This run uses the ASAP7 PDK with modified .lib files. The gates' delay, capacitance and power values were changed, so the results differ from those of the original ASAP7. The other PDK files (.lef, .gds, wire RC) are unchanged.

<file path="src/rtl/split_var_arbiter_sc.sv">
// split_var_arbiter_sc: round-robin arbiter sequencing two requesters onto one split-variable datapath
module split_var_arbiter_sc #(
    parameter int HOLD_CYCLES = 2
) (
    input  logic       clock_sc,
    input  logic       rst_n_sc,
    input  logic       req_a_sc,
    input  logic       req_b_sc,
    input  logic       data_a_sc,
    input  logic       en_a_sc,
    input  logic       data_b_sc,
    input  logic       en_b_sc,
    output logic       gnt_a_sc,
    output logic       gnt_b_sc,
    output logic       busy_sc,
    output logic       owner_sc,
    output logic       done_sc,
    output logic [1:0] data_split_out_sc,
    output logic       state_out_sc
);
    if (HOLD_CYCLES < 1 || HOLD_CYCLES > 15) begin : g_bad_hold
        $error("HOLD_CYCLES must be in 1..15");
    end
    typedef enum logic [1:0] {IDLE, LOAD, HOLD, DONE} state_t;
    state_t     fsm;
    logic [3:0] cnt;
    logic       last_owner;
    logic       op_d;
    logic       op_e;
    logic       win;
    logic       pick_b;
    // B wins when alone, or when both request and A owned the previous transaction
    always_comb begin
        win    = req_a_sc | req_b_sc;
        pick_b = req_b_sc & (~req_a_sc | ~last_owner);
    end
    // Sequencer: arbitrate in IDLE, load the datapath once, hold, then report completion
    always_ff @(posedge clock_sc or negedge rst_n_sc) begin
        if (!rst_n_sc) begin
            fsm               <= IDLE;
            cnt               <= 4'd0;
            last_owner        <= 1'b1;
            op_d              <= 1'b0;
            op_e              <= 1'b0;
            gnt_a_sc          <= 1'b0;
            gnt_b_sc          <= 1'b0;
            busy_sc           <= 1'b0;
            owner_sc          <= 1'b0;
            done_sc           <= 1'b0;
            data_split_out_sc <= 2'b00;
            state_out_sc      <= 1'b0;
        end else begin
            gnt_a_sc <= 1'b0;
            gnt_b_sc <= 1'b0;
            done_sc  <= 1'b0;
            case (fsm)
                IDLE: begin
                    busy_sc <= win;
                    if (win) begin
                        owner_sc <= pick_b;
                        gnt_a_sc <= ~pick_b;
                        gnt_b_sc <= pick_b;
                        op_d     <= pick_b ? data_b_sc : data_a_sc;
                        op_e     <= pick_b ? en_b_sc : en_a_sc;
                        fsm      <= LOAD;
                    end
                end
                LOAD: begin
                    data_split_out_sc <= {op_d | op_e, op_d & op_e};
                    state_out_sc      <= state_out_sc ^ (op_d | op_e);
                    cnt               <= 4'(HOLD_CYCLES - 1);
                    fsm               <= (HOLD_CYCLES > 1) ? HOLD : DONE;
                end
                HOLD: begin
                    cnt <= cnt - 4'd1;
                    if (cnt == 4'd1) fsm <= DONE;
                end
                DONE: begin
                    done_sc    <= 1'b1;
                    last_owner <= owner_sc;
                    fsm        <= IDLE;
                end
                default: fsm <= IDLE;
            endcase
        end
    end
endmodule

</file>
<file path="config.mk">
export PLATFORM = asap7
export DESIGN_NAME = split_var_arbiter_sc
export DESIGN_NICKNAME = d
export VERILOG_FILES = /design/src/rtl/split_var_arbiter_sc.sv
export SDC_FILE = /design/constraint.sdc
export NUM_CORES = 1
export LEC_CHECK = 0
export BC_NLDM_LIB_FILES = /design/modified/asap7sc7p5t_AO_RVT_FF_nldm_211120.lib /design/modified/asap7sc7p5t_INVBUF_RVT_FF_nldm_220122.lib /design/modified/asap7sc7p5t_OA_RVT_FF_nldm_211120.lib /design/modified/asap7sc7p5t_SIMPLE_RVT_FF_nldm_211120.lib /design/modified/asap7sc7p5t_SEQ_RVT_FF_nldm_220123.lib
export BUFFER_PORTS_ARGS = -buffer_cell BUFx2_ASAP7_75t_R
export CORE_MARGIN = 3
export CORE_UTILIZATION = 45
export CORNER = BC
export DETAILED_ROUTE_END_ITERATION = 6
export GPL_ROUTABILITY_DRIVEN = 0
export GPL_TIMING_DRIVEN = 0
export PLACE_DENSITY_LB_ADDON = 0.05
export SYNTH_ARGS = -nofsm -noshare
export SYNTH_HDL_FRONTEND = slang
export SYNTH_SLANG_ARGS = --single-unit
</file>
<file path="constraint.sdc">
# times in ps, capacitances in fF
create_clock -name clock_sc -period 250 [get_ports clock_sc]
set_clock_uncertainty 20 [all_clocks]
set_input_delay 50 -clock clock_sc [delete_from_list [all_inputs] [get_ports clock_sc]]
set_output_delay 50 -clock clock_sc [all_outputs]
set_load 5 [all_outputs]
</file>
<file path="asap7_excerpts/config.mk">
# From asap7/config.mk (excerpt)
# The design's config.mk overrides what is set with ?=.
export DONT_USE_CELLS          = *x1p*_ASAP7* *xp*_ASAP7*
export DONT_USE_CELLS          += SDF* ICG*
export IO_PLACER_H             ?= M4
export IO_PLACER_V             ?= M5
export PLACE_DENSITY ?= 0.60
export MIN_ROUTING_LAYER       ?= M2
export MIN_CLK_ROUTING_LAYER   ?= M4
export MAX_ROUTING_LAYER       ?= M7
</file>
<file path="asap7_excerpts/tech.lef">
# From asap7/lef/asap7_tech_1x_201209.lef (excerpt)
LAYER M1
  TYPE ROUTING ;
  DIRECTION VERTICAL ;
  PITCH 0.036 ;
  WIDTH 0.018 ;
END M1
LAYER M2
  TYPE ROUTING ;
  DIRECTION HORIZONTAL ;
  WIDTH 0.018 ;
  PITCH 0.045 0.036 ;
END M2
LAYER M3
  TYPE ROUTING ;
  DIRECTION VERTICAL ;
  PITCH 0.036 ;
  WIDTH 0.018 ;
END M3
LAYER M4
  TYPE ROUTING ;
  DIRECTION HORIZONTAL ;
  PITCH 0.048 ;
  WIDTH 0.024 ;
END M4
LAYER M5
  TYPE ROUTING ;
  DIRECTION VERTICAL ;
  PITCH 0.048 ;
  WIDTH 0.024 ;
END M5
LAYER M6
  TYPE ROUTING ;
  DIRECTION HORIZONTAL ;
  PITCH 0.064 ;
  WIDTH 0.032 ;
END M6
LAYER M7
  TYPE ROUTING ;
  DIRECTION VERTICAL ;
  PITCH 0.064 ;
  WIDTH 0.032 ;
  TYPE ROUTING ;
  DIRECTION VERTICAL ;
END M7
# From asap7/lef/asap7sc7p5t_28_R_1x_220121a.lef (excerpt)
SITE asap7sc7p5t
  CLASS CORE ;
  SIZE 0.054 BY 0.270 ;
END asap7sc7p5t
</file>
<file path="asap7_excerpts/setRC.tcl">
# From asap7/setRC.tcl (excerpt)
# Resistance in kohm and capacitance in fF, per um of wire. Final timing uses extracted values instead.
set_layer_rc -layer M2 -resistance 4.62311E-02 -capacitance 1.84542E-01
set_layer_rc -layer M3 -resistance 3.63251E-02 -capacitance 1.53955E-01
set_layer_rc -layer M4 -resistance 2.03083E-02 -capacitance 1.89434E-01
set_layer_rc -layer M5 -resistance 1.93005E-02 -capacitance 1.71593E-01
set_layer_rc -layer M6 -resistance 1.18619E-02 -capacitance 1.76146E-01
set_layer_rc -layer M7 -resistance 1.25311E-02 -capacitance 1.47030E-01
set_wire_rc -signal -resistance 3.23151E-02 -capacitance 1.73323E-01
set_wire_rc -clock -resistance 5.13971E-02 -capacitance 1.44549E-01
</file>
<file path="asap7_excerpts/modified/cells.lib">
/* Modified .lib (not the original ASAP7 values) */
/* An excerpt, not the whole library; the values are the modified ones that the flow read. It holds,
   for a selection of cell families, the type with the most instances after synthesis (run 1). Some
   cells of the worst setup path after synthesis (run 1) are included. Some of that path's arcs have
   their delay table, with only the index points near the path's slews and loads. Where several
   tables fit an arc's edges, the slowest sets its delay; tables that set no delay on this path are
   left out. The other tables are samples, cut to their first index points. All files have the units
   and conditions of the first. Everything else is left out. */
/* /design/modified/asap7sc7p5t_AO_RVT_FF_nldm_211120.lib (modified) */
library (asap7sc7p5t_AO_RVT_FF_nldm_211120) {
  delay_model : table_lookup;
  capacitive_load_unit (1,ff);
  leakage_power_unit : "1pW";
  time_unit : "1ps";
  voltage_unit : "1V";
  nom_voltage : 0.77;
  lu_table_template (delay_template_7x7_x1) {
    variable_1 : input_net_transition;
    variable_2 : total_output_net_capacitance;
  }
  power_lut_template (power_template_7x7_x1) {
    variable_1 : input_transition_time;
    variable_2 : total_output_net_capacitance;
  }
  cell (AOI21x1_ASAP7_75t_R) {
    area : 0.11664;
    leakage_power () {
      value : 47.6676;
    }
    pin (Y) {
      direction : output;
      function : "(!A1 * !B) + (!A2 * !B)";
      internal_power () {
        related_pin : "B";
        when : "(!A1 * !A2)";
        rise_power (power_template_7x7_x1) {
          index_1 ("5, 10, 20");
          index_2 ("0.36, 0.72");
          values ( \
            "0.347536, 0.352653", \
            "0.341687, 0.344526", \
            "0.34623, 0.347245" \
          );
        }
      }
    }
    pin (A1) {
      direction : input;
      capacitance : 1.1654;
    }
    pin (A2) {
      direction : input;
      capacitance : 1.02438;
    }
    pin (B) {
      direction : input;
      capacitance : 1.16712;
    }
  }
  cell (AOI22x1_ASAP7_75t_R) {
    area : 0.1458;
    pin (Y) {
      direction : output;
      function : "(!A1 * !B1) + (!A1 * !B2) + (!A2 * !B1) + (!A2 * !B2)";
      timing () {
        related_pin : "B2";
        timing_sense : negative_unate;
        timing_type : combinational;
        when : "(!A1 * A2 * B1)";
        cell_rise (delay_template_7x7_x1) {
          index_1 ("20, 40, 80");
          index_2 ("0.72, 1.44");
          values ( \
            "18.1928, 21.6609", \
            "22.4497, 26.4514", \
            "28.4078, 33.5374" \
          );
        }
      }
    }
    pin (A1) {
      direction : input;
      capacitance : 1.12698;
    }
    pin (A2) {
      direction : input;
      capacitance : 1.25486;
    }
    pin (B1) {
      direction : input;
      capacitance : 1.037;
    }
    pin (B2) {
      direction : input;
      capacitance : 1.17365;
    }
  }
}
/* /design/modified/asap7sc7p5t_INVBUF_RVT_FF_nldm_220122.lib (modified) */
library (asap7sc7p5t_INVBUF_RVT_FF_nldm_211120) {
  lu_table_template (delay_template_7x7_x1) {
    variable_1 : input_net_transition;
    variable_2 : total_output_net_capacitance;
  }
  power_lut_template (power_template_7x7_x1) {
    variable_1 : input_transition_time;
    variable_2 : total_output_net_capacitance;
  }
  cell (BUFx3_ASAP7_75t_R) {
    area : 0.08748;
    leakage_power () {
      value : 100.458;
    }
    pin (Y) {
      direction : output;
      function : "A";
      timing () {
        related_pin : "A";
        timing_sense : positive_unate;
        timing_type : combinational;
        cell_rise (delay_template_7x7_x1) {
          index_1 ("5, 10, 20");
          index_2 ("1.44, 2.88, 5.76");
          values ( \
            "16.9347, 19.3752, 23.606", \
            "19.1666, 21.5753, 25.79", \
            "23.1052, 25.5427, 29.7758" \
          );
        }
      }
    }
    pin (A) {
      direction : input;
      capacitance : 0.728189;
    }
  }
  cell (INVx1_ASAP7_75t_R) {
    area : 0.04374;
    leakage_power () {
      value : 34.8993;
    }
    pin (Y) {
      direction : output;
      function : "!A";
      timing () {
        related_pin : "A";
        timing_sense : negative_unate;
        timing_type : combinational;
        cell_rise (delay_template_7x7_x1) {
          index_1 ("5, 10");
          index_2 ("0.72, 1.44");
          values ( \
            "6.53804, 9.02404", \
            "8.3986, 11.141" \
          );
        }
      }
      internal_power () {
        related_pin : "A";
        rise_power (power_template_7x7_x1) {
          index_1 ("5, 10, 20");
          index_2 ("0.72, 1.44");
          values ( \
            "0.157675, 0.162391", \
            "0.151814, 0.154652", \
            "0.153861, 0.15497" \
          );
        }
      }
    }
    pin (A) {
      direction : input;
      capacitance : 0.786273;
    }
  }
}
/* /design/modified/asap7sc7p5t_OA_RVT_FF_nldm_211120.lib (modified) */
library (asap7sc7p5t_OA_RVT_FF_nldm_211120) {
  lu_table_template (delay_template_7x7_x1) {
    variable_1 : input_net_transition;
    variable_2 : total_output_net_capacitance;
  }
  cell (OA21x2_ASAP7_75t_R) {
    area : 0.10206;
    leakage_power () {
      value : 73.4037;
    }
    pin (Y) {
      direction : output;
      function : "(A1 * B) + (A2 * B)";
    }
    pin (A1) {
      direction : input;
      capacitance : 0.754396;
    }
    pin (A2) {
      direction : input;
      capacitance : 0.791158;
    }
    pin (B) {
      direction : input;
      capacitance : 0.776312;
    }
  }
  cell (OAI21x1_ASAP7_75t_R) {
    area : 0.11664;
    pin (Y) {
      direction : output;
      function : "(!A1 * !A2) + (!B)";
      timing () {
        related_pin : "B";
        timing_sense : negative_unate;
        timing_type : combinational;
        when : "(!A1 * A2)";
        cell_rise (delay_template_7x7_x1) {
          index_1 ("10, 20");
          index_2 ("5.76, 11.52");
          values ( \
            "20.499, 32.524", \
            "25.9387, 37.9908" \
          );
        }
      }
    }
    pin (A1) {
      direction : input;
      capacitance : 1.51184;
    }
    pin (A2) {
      direction : input;
      capacitance : 1.31628;
    }
    pin (B) {
      direction : input;
      capacitance : 1.68225;
    }
  }
}
/* /design/modified/asap7sc7p5t_SIMPLE_RVT_FF_nldm_211120.lib (modified) */
library (asap7sc7p5t_SIMPLE_RVT_FF_nldm_250407) {
  lu_table_template (delay_template_7x7) {
    variable_1 : input_net_transition;
    variable_2 : total_output_net_capacitance;
  }
  cell (AND2x4_ASAP7_75t_R) {
    area : 0.1458;
    pin (Y) {
      direction : output;
      function : "(A * B)";
      timing () {
        related_pin : "A";
        timing_sense : positive_unate;
        timing_type : combinational;
        cell_fall (delay_template_7x7) {
          index_1 ("20, 40, 80, 160");
          index_2 ("2.88, 5.76, 11.52");
          values ( \
            "37.0055, 41.2867, 48.6267", \
            "46.8194, 51.2966, 58.7892", \
            "60.7693, 65.5862, 73.3609", \
            "80.924, 86.2201, 94.5907" \
          );
        }
      }
    }
    pin (A) {
      direction : input;
      capacitance : 1.27497;
    }
    pin (B) {
      direction : input;
      capacitance : 1.22865;
    }
  }
  cell (AND4x1_ASAP7_75t_R) {
    area : 0.10206;
    cell_leakage_power : 51.1132;
    leakage_power () {
      value : 51.1132;
    }
    pin (Y) {
      direction : output;
      function : "(A * B * C * D)";
    }
    pin (A) {
      direction : input;
      capacitance : 0.743077;
    }
    pin (B) {
      direction : input;
      capacitance : 0.693661;
    }
    pin (C) {
      direction : input;
      capacitance : 0.691685;
    }
    pin (D) {
      direction : input;
      capacitance : 0.711963;
    }
  }
  cell (NAND2x1_ASAP7_75t_R) {
    area : 0.08748;
    cell_leakage_power : 52.5764;
    leakage_power () {
      value : 52.5764;
    }
    pin (Y) {
      direction : output;
      function : "(!A) + (!B)";
      timing () {
        related_pin : "A";
        timing_sense : negative_unate;
        timing_type : combinational;
        cell_rise (delay_template_7x7) {
          index_1 ("5, 10");
          index_2 ("0.72, 1.44");
          values ( \
            "8.76308, 11.0256", \
            "10.6152, 12.8913" \
          );
        }
      }
    }
    pin (A) {
      direction : input;
      capacitance : 1.04661;
    }
    pin (B) {
      direction : input;
      capacitance : 1.04813;
    }
  }
  cell (NOR2x1_ASAP7_75t_R) {
    area : 0.08748;
    cell_leakage_power : 30.7348;
    leakage_power () {
      value : 30.7348;
    }
    pin (Y) {
      direction : output;
      function : "(!A * !B)";
      timing () {
        related_pin : "A";
        timing_sense : negative_unate;
        timing_type : combinational;
        cell_rise (delay_template_7x7) {
          index_1 ("5, 10, 20");
          index_2 ("0.72, 1.44, 2.88");
          values ( \
            "8.3746, 10.7062, 15.2666", \
            "9.87886, 12.2849, 16.8681", \
            "11.8168, 14.6855, 19.7782" \
          );
        }
      }
    }
    pin (A) {
      direction : input;
      capacitance : 1.08944;
    }
    pin (B) {
      direction : input;
      capacitance : 1.10419;
    }
  }
  cell (OR3x1_ASAP7_75t_R) {
    area : 0.08748;
    cell_leakage_power : 44.4121;
    leakage_power () {
      value : 44.4121;
    }
    pin (Y) {
      direction : output;
      function : "(A) + (B) + (C)";
      timing () {
        related_pin : "A";
        timing_sense : positive_unate;
        timing_type : combinational;
        cell_rise (delay_template_7x7) {
          index_1 ("5, 10");
          index_2 ("0.72, 1.44");
          values ( \
            "12.8813, 15.5653", \
            "14.6959, 17.3833" \
          );
        }
      }
    }
    pin (A) {
      direction : input;
      capacitance : 0.653695;
    }
    pin (B) {
      direction : input;
      capacitance : 0.613187;
    }
    pin (C) {
      direction : input;
      capacitance : 0.646268;
    }
  }
  cell (TIEHIx1_ASAP7_75t_R) {
    area : 0.04374;
    cell_leakage_power : 0.769713;
    leakage_power () {
      value : 0.769713;
    }
    pin (H) {
      direction : output;
      function : "1";
    }
  }
  cell (XNOR2x2_ASAP7_75t_R) {
    area : 0.16038;
    cell_leakage_power : 182.151;
    leakage_power () {
      value : 182.151;
    }
    pin (Y) {
      direction : output;
      function : "(A * B) + (!A * !B)";
      timing () {
        related_pin : "A";
        timing_sense : non_unate;
        timing_type : combinational;
        cell_rise (delay_template_7x7) {
          index_1 ("5, 10, 20");
          index_2 ("1.44, 2.88, 5.76");
          values ( \
            "40.6412, 45.0853, 53.0641", \
            "42.9058, 47.3605, 55.3312", \
            "46.8693, 51.3183, 59.3096" \
          );
        }
      }
    }
    pin (A) {
      direction : input;
      capacitance : 1.36362;
    }
    pin (B) {
      direction : input;
      capacitance : 1.27807;
    }
  }
}
/* /design/modified/asap7sc7p5t_SEQ_RVT_FF_nldm_220123.lib (modified) */
library (asap7sc7p5t_SEQ_RVT_FF_nldm_220123) {
  lu_table_template (delay_template_7x7) {
    variable_1 : input_net_transition;
    variable_2 : total_output_net_capacitance;
  }
  power_lut_template (passive_power_template_7x1) {
    variable_1 : input_transition_time;
  }
  cell (DFFASRHQNx1_ASAP7_75t_R) {
    area : 0.37908;
    leakage_power () {
      value : 146.817;
    }
    pin (QN) {
      direction : output;
      function : "IQN";
      timing () {
        related_pin : "CLK";
        timing_sense : non_unate;
        timing_type : rising_edge;
        cell_fall (delay_template_7x7) {
          index_1 ("5, 10");
          index_2 ("2.88, 5.76");
          values ( \
            "60.316, 72.743", \
            "62.2999, 74.7231" \
          );
        }
      }
    }
    pin (CLK) {
      direction : input;
      capacitance : 0.699381;
      internal_power () {
        when : "(!D * !RESETN * !SETN * !QN)";
        rise_power (passive_power_template_7x1) {
          index_1 ("5, 10");
          values ( \
            "0.49506, 0.487897" \
          );
        }
      }
    }
    pin (D) {
      direction : input;
      capacitance : 0.866566;
    }
    pin (RESETN) {
      direction : input;
      capacitance : 1.11604;
    }
    pin (SETN) {
      direction : input;
      capacitance : 1.6186;
    }
    ff (IQN,IQNN) {
      clear : "!SETN";
      clocked_on : "CLK";
      next_state : "!D";
      preset : "!RESETN";
    }
  }
}
</file>
Results with the modified .lib:
==> The excerpt's cells in the synthesized netlist (run 1) <==
{ "synth_cells_by_type": {"columns": ["lib_cell", "count", "area_um2"], "rows": [
  ["DFFASRHQNx1", 17, 6.444],
  ["INVx1", 17, 0.744],
  ["AOI21x1", 5, 0.583],
  ["NAND2x1", 5, 0.437],
  ["OA21x2", 3, 0.306],
  ["NOR2x1", 3, 0.262],
  ["OR3x1", 3, 0.262],
  ["XNOR2x2", 2, 0.321],
  ["AOI22x1", 2, 0.292],
  ["OAI21x1", 2, 0.233],
  ["AND4x1", 2, 0.204],
  ["AND2x4", 1, 0.146],
  ["BUFx3", 1, 0.087],
  ["TIEHIx1", 1, 0.044],
  ["types not in the excerpt (10)", 16, 1.662],
  ["all cells", 80, 12.028]
]} }

==> Worst setup path after synthesis (run 1), arc by arc <==
No wires, ideal clock.
{ "synth_path_start": {"path_kind": "register -> register", "launch_clock_arrival_ps": 0.0} }
{ "synth_arcs": {"columns": ["lib_cell", "pins", "edge_in_out", "input_slew_ps", "fanout", "load_fF", "arc_delay_ps"], "rows": [
  ["DFFASRHQNx1", "CLK->QN", "rise->fall", 0.0, 5, 4.47, 65.2],
  ["AND2x4", "A->Y", "fall->fall", 44.3, 3, 3.65, 49.5],
  ["OAI21x1", "B->Y", "fall->rise", 17.8, 8, 9.27, 32.1],
  ["AOI21x1", "B->Y", "rise->fall", 91.1, 1, 1.17, 24.9],
  ["AOI22x1", "B2->Y", "fall->rise", 35.8, 1, 0.87, 22.4]
]} }
{ "synth_path_end": {"arrival_time_ps": 194.1, "required_time_ps": 205.6, "setup_slack_ps": 11.5} }

Results with the modified .lib:
==> results of run 1 <==
where the power goes:
group | total (uW) | internal [uW] | leakage, uW | switching (uW)
registers | 297 | 250 | 0.00152 | 47.1
clock network | 64.1 | 24.1 | 0.000151 | 40.0
logic | 322 | 155 | 0.00379 | 168
cell usage after synthesis:
cell type     n
AND2x2        1
AND2x4        1
AND3x1        2
AND4x1        2
AO21x1        4
AO32x1        2
AOI211x1      1
AOI21x1       5
AOI22x1       2
BUFx2         1
BUFx3         1
DFFASRHQNx1  17
INVx1        17
NAND2x1       5
NOR2x1        3
OA211x2       1
OA21x2        3
OAI21x1       2
OR2x2         2
OR3x1         3
OR5x1         1
TIEHIx1       1
XNOR2x2       2
XOR2x2        1
sequential cells by signal, indices dropped and copies added, names as in the netlist:
register / count
cnt: 4
data_split_out_sc: 2
fsm: 2
busy_sc: 1
done_sc: 1
gnt_a_sc: 1
gnt_b_sc: 1
last_owner: 1
op_d: 1
op_e: 1
owner_sc: 1
state_out_sc: 1
per-stage QoR:
step | power [uW] | setup slack (ps) | cell area, um^2 | util, % | instances
floorplan | 548 | 11.5 | 12.7 | - | 96
finish | 683 | 4.59 | 15.9 | 63.7 | 159
global route | 706 | -0.437 | 15.9 | 63.7 | 159
CTS | 671 | -2.16 | 15.6 | 62.5 | 156
detailed placement | 601 | -3.06 | 14.9 | 59.6 | 147
global placement | 598 | 0.490 | 14.9 | 59.6 | 147
final cells by class:
class | count | area (um^2)
Buffer | 1 | 0.117
Clock buffer | 4 | 0.306
Fill cell | 141 | 9.05
Inverter | 17 | 0.744
Multi-Input combinational cell | 43 | 4.64
Sequential cell | 17 | 6.44
Tap cell | 36 | 1.05
Tie cell | 17 | 0.744
Timing Repair Buffer | 24 | 1.84
cell families (layout without fill, tap and decap cells):
kind of cell,after synthesis,count (layout),share of synthesized area [%]
AOI/OAI and AO/OA,20,20,19.0
xor gates and xnor gates,3,3,4.00
buffers and inverters,19,46,7.52
DFF,17,17,53.6
other,1,17,0.364
and+or+nand+nor,20,20,15.5
worst max-delay path: cells and delay by family (launching register included):
family	cells	cell delay [ps]
xor gates and xnor gates	1	46
buffers and inverters	1	34
and+or+nand+nor	1	30
AOI/OAI and AO/OA	1	28
DFF	1	74
layer usage:
layer	up-vias	wire length (um)	GRT usage (%)
M1	328	-	-
M3	39	99	3.85
M4	12	27	1.48
M7	-	0	0
M6	0	0	0
M2	430	76	4.36
M5	0	24	1.91
worst max-delay path by stage:
stage          cells past startpoint                       end  slack (ps)               start
6_report                           4  state_out_sc$_DFFE_PN0P_           5  fsm[0]$_DFFE_PN0P_
3_5_place_dp                       4          op_e$_DFFE_PN0P_          -3  fsm[0]$_DFFE_PN0P_
3_3_place_gp                       4          op_e$_DFFE_PN0P_         0.5  fsm[0]$_DFFE_PN0P_
4_1_cts                            4       busy_sc$_DFFE_PN0P_          -2  fsm[0]$_DFFE_PN0P_
5_1_grt                            4  state_out_sc$_DFFE_PN0P_        -0.4  fsm[0]$_DFFE_PN0P_
2_1_floorplan                      4          op_d$_DFFE_PN0P_          11  fsm[0]$_DFFE_PN0P_
what timing repair did:
item | in CTS | in global routing
gates cloned | 0 | 0
setup buffers | 2 | 4
endpoints found under the setup margin | 3 | 5
pin swaps | 1 | 0
hold buffers | 3 | 0
endpoints found under the hold margin | 18 | 0
gates resized for setup | 0 | 1
==> run metrics, run 1 <==
number of port buffers 15; vias in the first global route about 760; r2r endpoint state_out_sc$_DFFE_PN0P_; WL final 228 um; Final #Nets 132; DR pass1 iterations 2; total die area 125 um^2; Setup crit start kind register; Critical Path, Cell by Cell INVx1 -> NAND2x1 -> AO21x1 -> XNOR2x2; status finished clean; CTS Root Cell BUFx2; top-area cell type share of the netlist area 53.6%; area of the mapped netlist 12.0 um^2; Chip Height roughly 11 um; R2R Path Start fsm[0]$_DFFE_PN0P_; clock-pin slew on the worst setup and hold paths 40 ps; Yosys cell types 24; CP max stage cell DFFASRHQNx1; CTS sink count 17; Leak 0.00546 uW; Max-slew headroom about two thirds; area grow syn2layout 32.0%; synth top area cells DFFASRHQNx1, INVx1, AOI21x1; CP Max Fanout 6; first-pass GRT wire length 357 um; CTS tree built; IO Pins 16; Post-Syn Area per Cell 0.150 um^2; Setup-failing EPs final 0; fin. max-slew vios 0; Total Routing Usage GR 2.32%; CP peak stage delay about 74 ps; Routed Antenna Nets 0; area leader, netlist DFFASRHQNx1; WL/cell 1.43 um; register area share after synthesis 53.6%; Cell Pwr Density ~43000 nW/um^2; die span in x about 11 um; core box area around 25 um^2; Max H-tree Level 1; CTS max path bufs 2; critical path type register to register; largest net degree at the start of global routing 18; R2R setup slack 5 ps; Worst-Margin Slew approximately 110 ps; Yosys reg bits 17; via/cell ratio around 5; Final Hold Vio Count 0; maximum VDD drop 17.1 mV; setup tns final 0 ps; GRT overflow 0; post-route DRC violation count 0; DPL Wire Length 174 um; Clock Latency Late Sink 53 ps; fmax 4070 MHz; Arrival @ worst endpoint 264 ps; Mapped Cells 80; most frequent cells in the layout BUFx2, INVx1, DFFASRHQNx1, TIEHIx1, BUFx3; commonest non-fill, non-tap cell in the layout BUFx2; # rows 18; CP endpoint kind register; Crit path required time 269 ps; HP Class input port to asynchronous set/reset pin; Max Cap Violations 0; number of diodes 0; Hold WS 0.630 ps; synth warn 1; Iter 0 DRT Violations 26; Final min period between 200 and 250 ps; CTS Buf Count 3; Via Count slightly above 800; share of layout cells above drive strength 1 32.5%; part of the cycle the worst path needs between 90 and 100%; path depth of the worst reg2reg path 4; Starting Density 48.2%
No activity file was read; power rests on OpenSTA's default activity.
==> run 2, diff against run 1 <==
- clock period: 250 -> 220 ps (I/O delays scaled with it)
Results with the modified .lib:
==> run 2 against run 1 <==
Against the previous run: the flow now finishes with violations (setup timing); core utilization up 7.8 points; final cell count up 11%; first-iteration DRC count down 38%; sequential power up 11%; combinational power up 50%; flip-flop and latch count unchanged; die area unchanged; wire length up 12%; design area up 12%; power up 30%; sequential share of layout area down 4.4 points; worst setup slack worse by 25 ps; highest routed layer unchanged.
==> run metrics, run 2 (synthesis results as in run 1) <==
total die area 125 um^2 (unchanged); CTS Buf Count 3 (unchanged); CTS tree built; Largest register FFs 4 (unchanged); Iter 0 DRT Violations 16 (-38%); post-route DRC violation count 0 (unchanged); Setup crit start kind register; Seq pwr share 37.1% (-6.4 points); setup tns final -158 ps (-158 ps); vias in the first global route 876 (+15%); detailed-routing wirelength on M2 74 um (-2.6%); Final min period 240 ps (-5.29 ps); Starting Density 48.2% (unchanged); total of fill cells in the finished design 137 (-2.8%); part of the cycle the worst path needs 109% (+11 points); number of port buffers 15 (unchanged); Final Hold Vio Count 0 (unchanged); largest registers cnt x4, data_split_out_sc x2, fsm x2; Max H-tree Level 1 (unchanged); Power Total 886 uW (+30%); RSZ-0062 raised after global routing yes; Cell Pwr Density 49700 nW/um^2 (+16%); largest net degree at the start of global routing 17 (-1); fin. max-slew vios 0 (unchanged); via/cell ratio 5.31 (+4.3%); most frequent cells in the layout BUFx3, BUFx2, DFFASRHQNx1, TIEHIx1, INVx1; Leak 0.00683 uW (+25%); commonest non-fill, non-tap cell in the layout BUFx3; core box area 24.9 um^2 (unchanged); placed cell area 14.9 um^2 (+0.39%); routed wl M4 31 um (+15%); maximum VDD drop 17.7 mV (+3.4%); Arrival @ worst endpoint 256 ps (-7 ps); CP endpoint kind register; WL/cell 1.45 um (+0.86%); WHS Path Cells 4; Max Cap Violations 0 (unchanged); register with the most flip-flops cnt; status finished, violations left; Hold WS 0.436 ps (-0.194 ps); HP Class input port to register; NetSw 320 uW (+26%); CP peak stage delay 74 ps (about the same); share of layout cells above drive strength 1 43.3% (+11 points); WL final 256 um (+12%); Crit path required time 236 ps (-32 ps); Setup-failing EPs final 15 (+15); CP max stage cell DFFASRHQNx1; Critical Path, Cell by Cell BUFx3 -> INVx3 -> NAND2x2 -> AO21x1 -> XNOR2x2; CTS sink count 17 (unchanged); DPL Wire Length 172 um (-1.4%); die span in x 11.2 um (unchanged); Worst-Margin Slew 103 ps (-6.54 ps); clock-pin slew on the worst setup and hold paths 40 ps (about the same); final core area utilization 71.5% (+7.8 points); CTS Root Cell BUFx2; M3 WL 133 um (+34%); power share of the combinational group 54.5% (+7.3 points); CP Max Fanout 4 (-2); clock share of power 8.4% (-1.0 points); Chip Height 11.2 um (unchanged); area grow syn2layout 48.1%; Total Routing Usage GR 2.53% (+0.21 points); post-route cell area 17.8 um^2 (+12%); DR pass1 iterations 2 (unchanged); Power Internal 566 uW (+32%); Max-slew headroom 67.8% (+2.0 points); Routed Antenna Nets 0 (unchanged); GRT overflow 0 (unchanged); setup slack after layout -20.1 ps (-24.7 ps); critical path type register to register; first-pass GRT wire length 401 um (+12%); Final #Nets 150 (+14%); Via Count 939 (+16%); CTS max path bufs 2 (unchanged); number of diodes 0 (unchanged); Sw Share 36.1% (-1.2 points); path depth of the worst reg2reg path 5 (+1); Clock Latency Late Sink 53 ps (about the same); # rows 18 (unchanged); fmax 4160 MHz (+2.2%); failing checks setup timing; IO Pins 16 (unchanged)
## run 2: changes by cell type in the layout (fill, tap and decap cells not counted), moves of 2 or more
cell | before | now
BUFx3 | 7 | 27
INVx1 | 17 | 15
BUFx2 | 21 | 17
BUFx6f | 0 | 3
## run 2: final timing paths
path / slack [ps] / start / endpoint
worst max-delay path: -20 / fsm[0]$_DFFE_PN0P_ / state_out_sc$_DFFE_PN0P_
worst min-delay path: 0.4 / data_a_sc / op_d$_DFFE_PN0P_
worst max register to register: -20 / fsm[0]$_DFFE_PN0P_ / state_out_sc$_DFFE_PN0P_
worst min register to register: 40 / op_d$_DFFE_PN0P_ / op_d$_DFFE_PN0P_
max in group asynchronous: 93 / rst_n_sc / state_out_sc$_DFFE_PN0P_
min in group asynchronous: 12 / rst_n_sc / last_owner$_DFFE_PN1P_
## run 2: through the flow
step                      setup slack (ps)  instances
after CTS                            -21.4        169
after global routing                 -27.5        177
final                                -20.1        177
after global placement               -28.7        147
after floorplan                      -15.5         96
after detailed placement             -29.0        147
## run 2: final cells by class
| cell class | count | area (um^2) | area share (%) |
|---|---|---|---|
| Tap cell | 36 | 1.05 | 5.89 |
| Sequential cell | 17 | 6.44 | 36.2 |
| Tie cell | 17 | 0.744 | 4.17 |
| Inverter | 17 | 0.787 | 4.42 |
| Timing Repair Buffer | 41 | 3.51 | 19.7 |
| Multi-Input combinational cell | 43 | 4.75 | 26.7 |
| Buffer | 2 | 0.219 | 1.23 |
| Clock buffer | 4 | 0.306 | 1.72 |
## run 2: power by group through the flow
stage	clock network [uW]	registers (uW)	logic (uW)
after CTS	74.0	334	425
final	74.0	329	483
after global placement	0	344	340
after floorplan	0	338	290
after detailed placement	0	344	344
after global routing	76.9	332	503
## run 2: critical path: cells and delay by family, from the launching register on
kind                   cells  cell delay, ps
flip-flops                 1              74
XOR/XNOR                   1              45
buffers and inverters      2              45
AND/OR/NAND/NOR            1              10
AO/OA/AOI/OAI              1              28
## run 2: what timing repair did
item	CTS	global route
endpoints found under the setup margin	17	21
setup buffers	12	8
hold buffers	6	0
cloned	0	0
resized for setup	8	8
pin swaps	5	2
endpoints found under the hold margin	19	0
## run 2: metal layers
metal	vias up	track usage (%)	share of wire [%]
M1	364	-	-
M7	-	0	0
M2	506	4.52	29
M4	13	1.38	12
M5	0	1.33	5.9
M3	56	5.14	52
M6	0	0	0
==> run 3, diff against run 2 <==
- PLACE_DENSITY: not set -> 0.7
- PLACE_DENSITY_LB_ADDON: 0.05 -> not set
Results with the modified .lib:
==> run 3 against run 2 <==
Against the previous run: the flow still finishes with violations (setup timing); wire length is 6.6% higher; core utilization is 2.3 points higher; via count is 0.43% higher; non-clock buffer count is 5 higher; clock power is 3.4% lower; first-iteration DRC count is 38% lower; critical endpoint is now busy_sc$_DFFE_PN0P_.
==> run metrics, run 3 (synthesis results as in run 1) <==
status finished, violations left; failing checks setup timing; Starting Density 48.2% (unchanged); M3 WL 132 um (-0.75%); Crit path required time 237 ps (about the same); Max-slew headroom 68.6% (+0.74 points); CTS tree built; register with the most flip-flops cnt; CTS Buf Count 3 (unchanged); CP endpoint kind register; vias in the first global route 907 (+3.5%); HP Class input port to register; Via Count 943 (+0.43%); RSZ-0062 raised after global routing yes; NetSw 331 uW (+3.7%); Iter 0 DRT Violations 10 (-6); most frequent cells in the layout BUFx3, DFFASRHQNx1, TIEHIx1, BUFx2, INVx1; Seq pwr share 36.4% (-0.7 points); clock-pin slew on the worst setup and hold paths 43 ps (+4 ps); Largest register FFs 4 (unchanged); post-route DRC violation count 0 (unchanged); largest registers cnt x4, data_split_out_sc x2, fsm x2; Hold WS 0.899 ps (+0.463 ps); Max H-tree Level 1 (unchanged); CTS sink count 17 (unchanged); share of layout cells above drive strength 1 45.2% (+1.9 points); routed wl M4 30 um (-3.2%); hold path start data_a_sc; critical path type register to register; die span in x 11.2 um (unchanged); Final Hold Vio Count 0 (unchanged); CP Max Fanout 7 (+3); total die area 125 um^2 (unchanged); DPL Wire Length 179 um (+4.1%); Chip Height 11.2 um (unchanged); path depth of the worst reg2reg path 4 (-1); WHS Endpoint op_d$_DFFE_PN0P_; Routed Antenna Nets 0 (unchanged); commonest non-fill, non-tap cell in the layout BUFx3; power share of the combinational group 55.8% (+1.3 points); total of fill cells in the finished design 136 (-0.73%); R2R Path Start fsm[0]$_DFFE_PN0P_; Max Cap Violations 0 (unchanged); r2r endpoint busy_sc$_DFFE_PN0P_; Setup-failing EPs final 20 (+5); largest net degree at the start of global routing 17 (unchanged); part of the cycle the worst path needs 113% (+3.8 points); WHS Path Cells 4 (unchanged); Sw Share 35.9% (-0.23 points); Cell Pwr Density 50200 nW/um^2 (+1.1%); maximum VDD drop 17.7 mV (-0.39%); # rows 18 (unchanged); number of port buffers 15 (unchanged); fin. max-slew vios 0 (unchanged); worst setup slack after placement -28.5 ps (+0.473 ps); Total Routing Usage GR 2.57% (+0.037 points); IO Pins 16 (unchanged); fmax 4030 MHz (-3.3%); first-pass GRT wire length 411 um (+2.5%); core box area 24.9 um^2 (unchanged); CTS max path bufs 2 (unchanged); Arrival @ worst endpoint 265 ps (+9 ps); area grow syn2layout 53.0%; Power Internal 593 uW (+4.7%); Leak 0.00726 uW (+6.3%); setup slack after layout -28.4 ps (-8.28 ps); WL/cell 1.50 um (+3.7%); clock share of power 7.7% (-0.7 points); Setup crit start kind register; Worst-Margin Slew 101 ps (-2.38 ps); R2R setup slack -28 ps (-8 ps); detailed-routing wirelength on M2 89 um (+20%); Final #Nets 155 (+3.3%); WL final 273 um (+6.6%); GRT overflow 0 (unchanged); DR pass1 iterations 2 (unchanged); via/cell ratio 5.18 (-2.3%); number of diodes 0 (unchanged); Final min period 248 ps (+8.28 ps); CTS Root Cell BUFx2; Clock Latency Late Sink 55 ps (+2 ps)
run 3: cell count changes in the layout (fill, tap and decap cells not counted):
cell	delta
BUFx3	+1
INVx2	+1
BUFx6f	+3
run 3: worst max-delay path by stage:
stage	from	end	slack (ps)	depth (start not counted)
floorplan	fsm[0]$_DFFE_PN0P_	op_d$_DFFE_PN0P_	-15	4
global placement	fsm[0]$_DFFE_PN0P_	op_d$_DFFE_PN0P_	-29	4
detailed placement	fsm[0]$_DFFE_PN0P_	op_e$_DFFE_PN0P_	-29	4
CTS	fsm[0]$_DFFE_PN0P_	op_e$_DFFE_PN0P_	-24	4
global route	fsm[0]$_DFFE_PN0P_	busy_sc$_DFFE_PN0P_	-33	4
finish	fsm[0]$_DFFE_PN0P_	busy_sc$_DFFE_PN0P_	-28	4
run 3: critical path, stage by stage (launching register included):
cell and delay, ps:
DFFASRHQNx1 79, AND2x4 43, OAI21x1 40, BUFx6f 37, OAI21x1 10
run 3: layout make-up:
| class | instances | area, um^2 | share of cell area (%) |
|---|---|---|---|
| flip-flops and latches | 17 | 6.44 | 35.0 |
| tie cells | 17 | 0.744 | 4.04 |
| plain buffers | 2 | 0.292 | 1.58 |
| clock inverters | 1 | 0.0729 | 0.396 |
| repair buffers | 46 | 4.05 | 22.0 |
| clock buffers | 3 | 0.219 | 1.19 |
| inverters | 17 | 0.773 | 4.20 |
| multi-input cells | 43 | 4.75 | 25.8 |
| well taps | 36 | 1.05 | 5.71 |
run 3: stage by stage:
| stage | utilization, % | area, um^2 | total power (uW) | TNS, ps | std cells |
|---|---|---|---|---|---|
| 2_1_floorplan | - | 12.8 | 628 | -54.8 | 96 |
| 6_report | 73.8 | 18.4 | 924 | -253 | 182 |
| 4_1_cts | 68.5 | 17.1 | 839 | -183 | 170 |
| 3_3_place_gp | 59.9 | 14.9 | 684 | -145 | 147 |
| 5_1_grt | 73.8 | 18.4 | 950 | -342 | 182 |
| 3_5_place_dp | 59.9 | 14.9 | 689 | -142 | 147 |
run 3: repair_timing:
action / CTS / global route
setup endpoints to repair: 17 / 22
setup buffers: 11 / 11
endpoints found under the hold margin: 19 / 0
gates cloned: 1 / 1
pin swaps: 5 / 9
hold buffers: 7 / 0
resized for setup: 12 / 11
run 3: routing by layer:
metal	global-route usage, %	up-vias	part of all wire (%)
M7	0	-	0
M6	0	0	0
M5	1.36	0	7.7
M4	1.48	11	11
M3	5.21	40	48
M2	4.51	518	33
M1	-	374	-
run 3: power groups by stage:
stage / Combinational [uW] / Clock (uW) / Sequential [uW]
floorplan: 290 / 0 / 338
global placement: 340 / 0 / 344
detailed placement: 344 / 0 / 345
CTS: 431 / 71.3 / 337
global route: 536 / 74.0 / 341
finish: 516 / 71.5 / 337
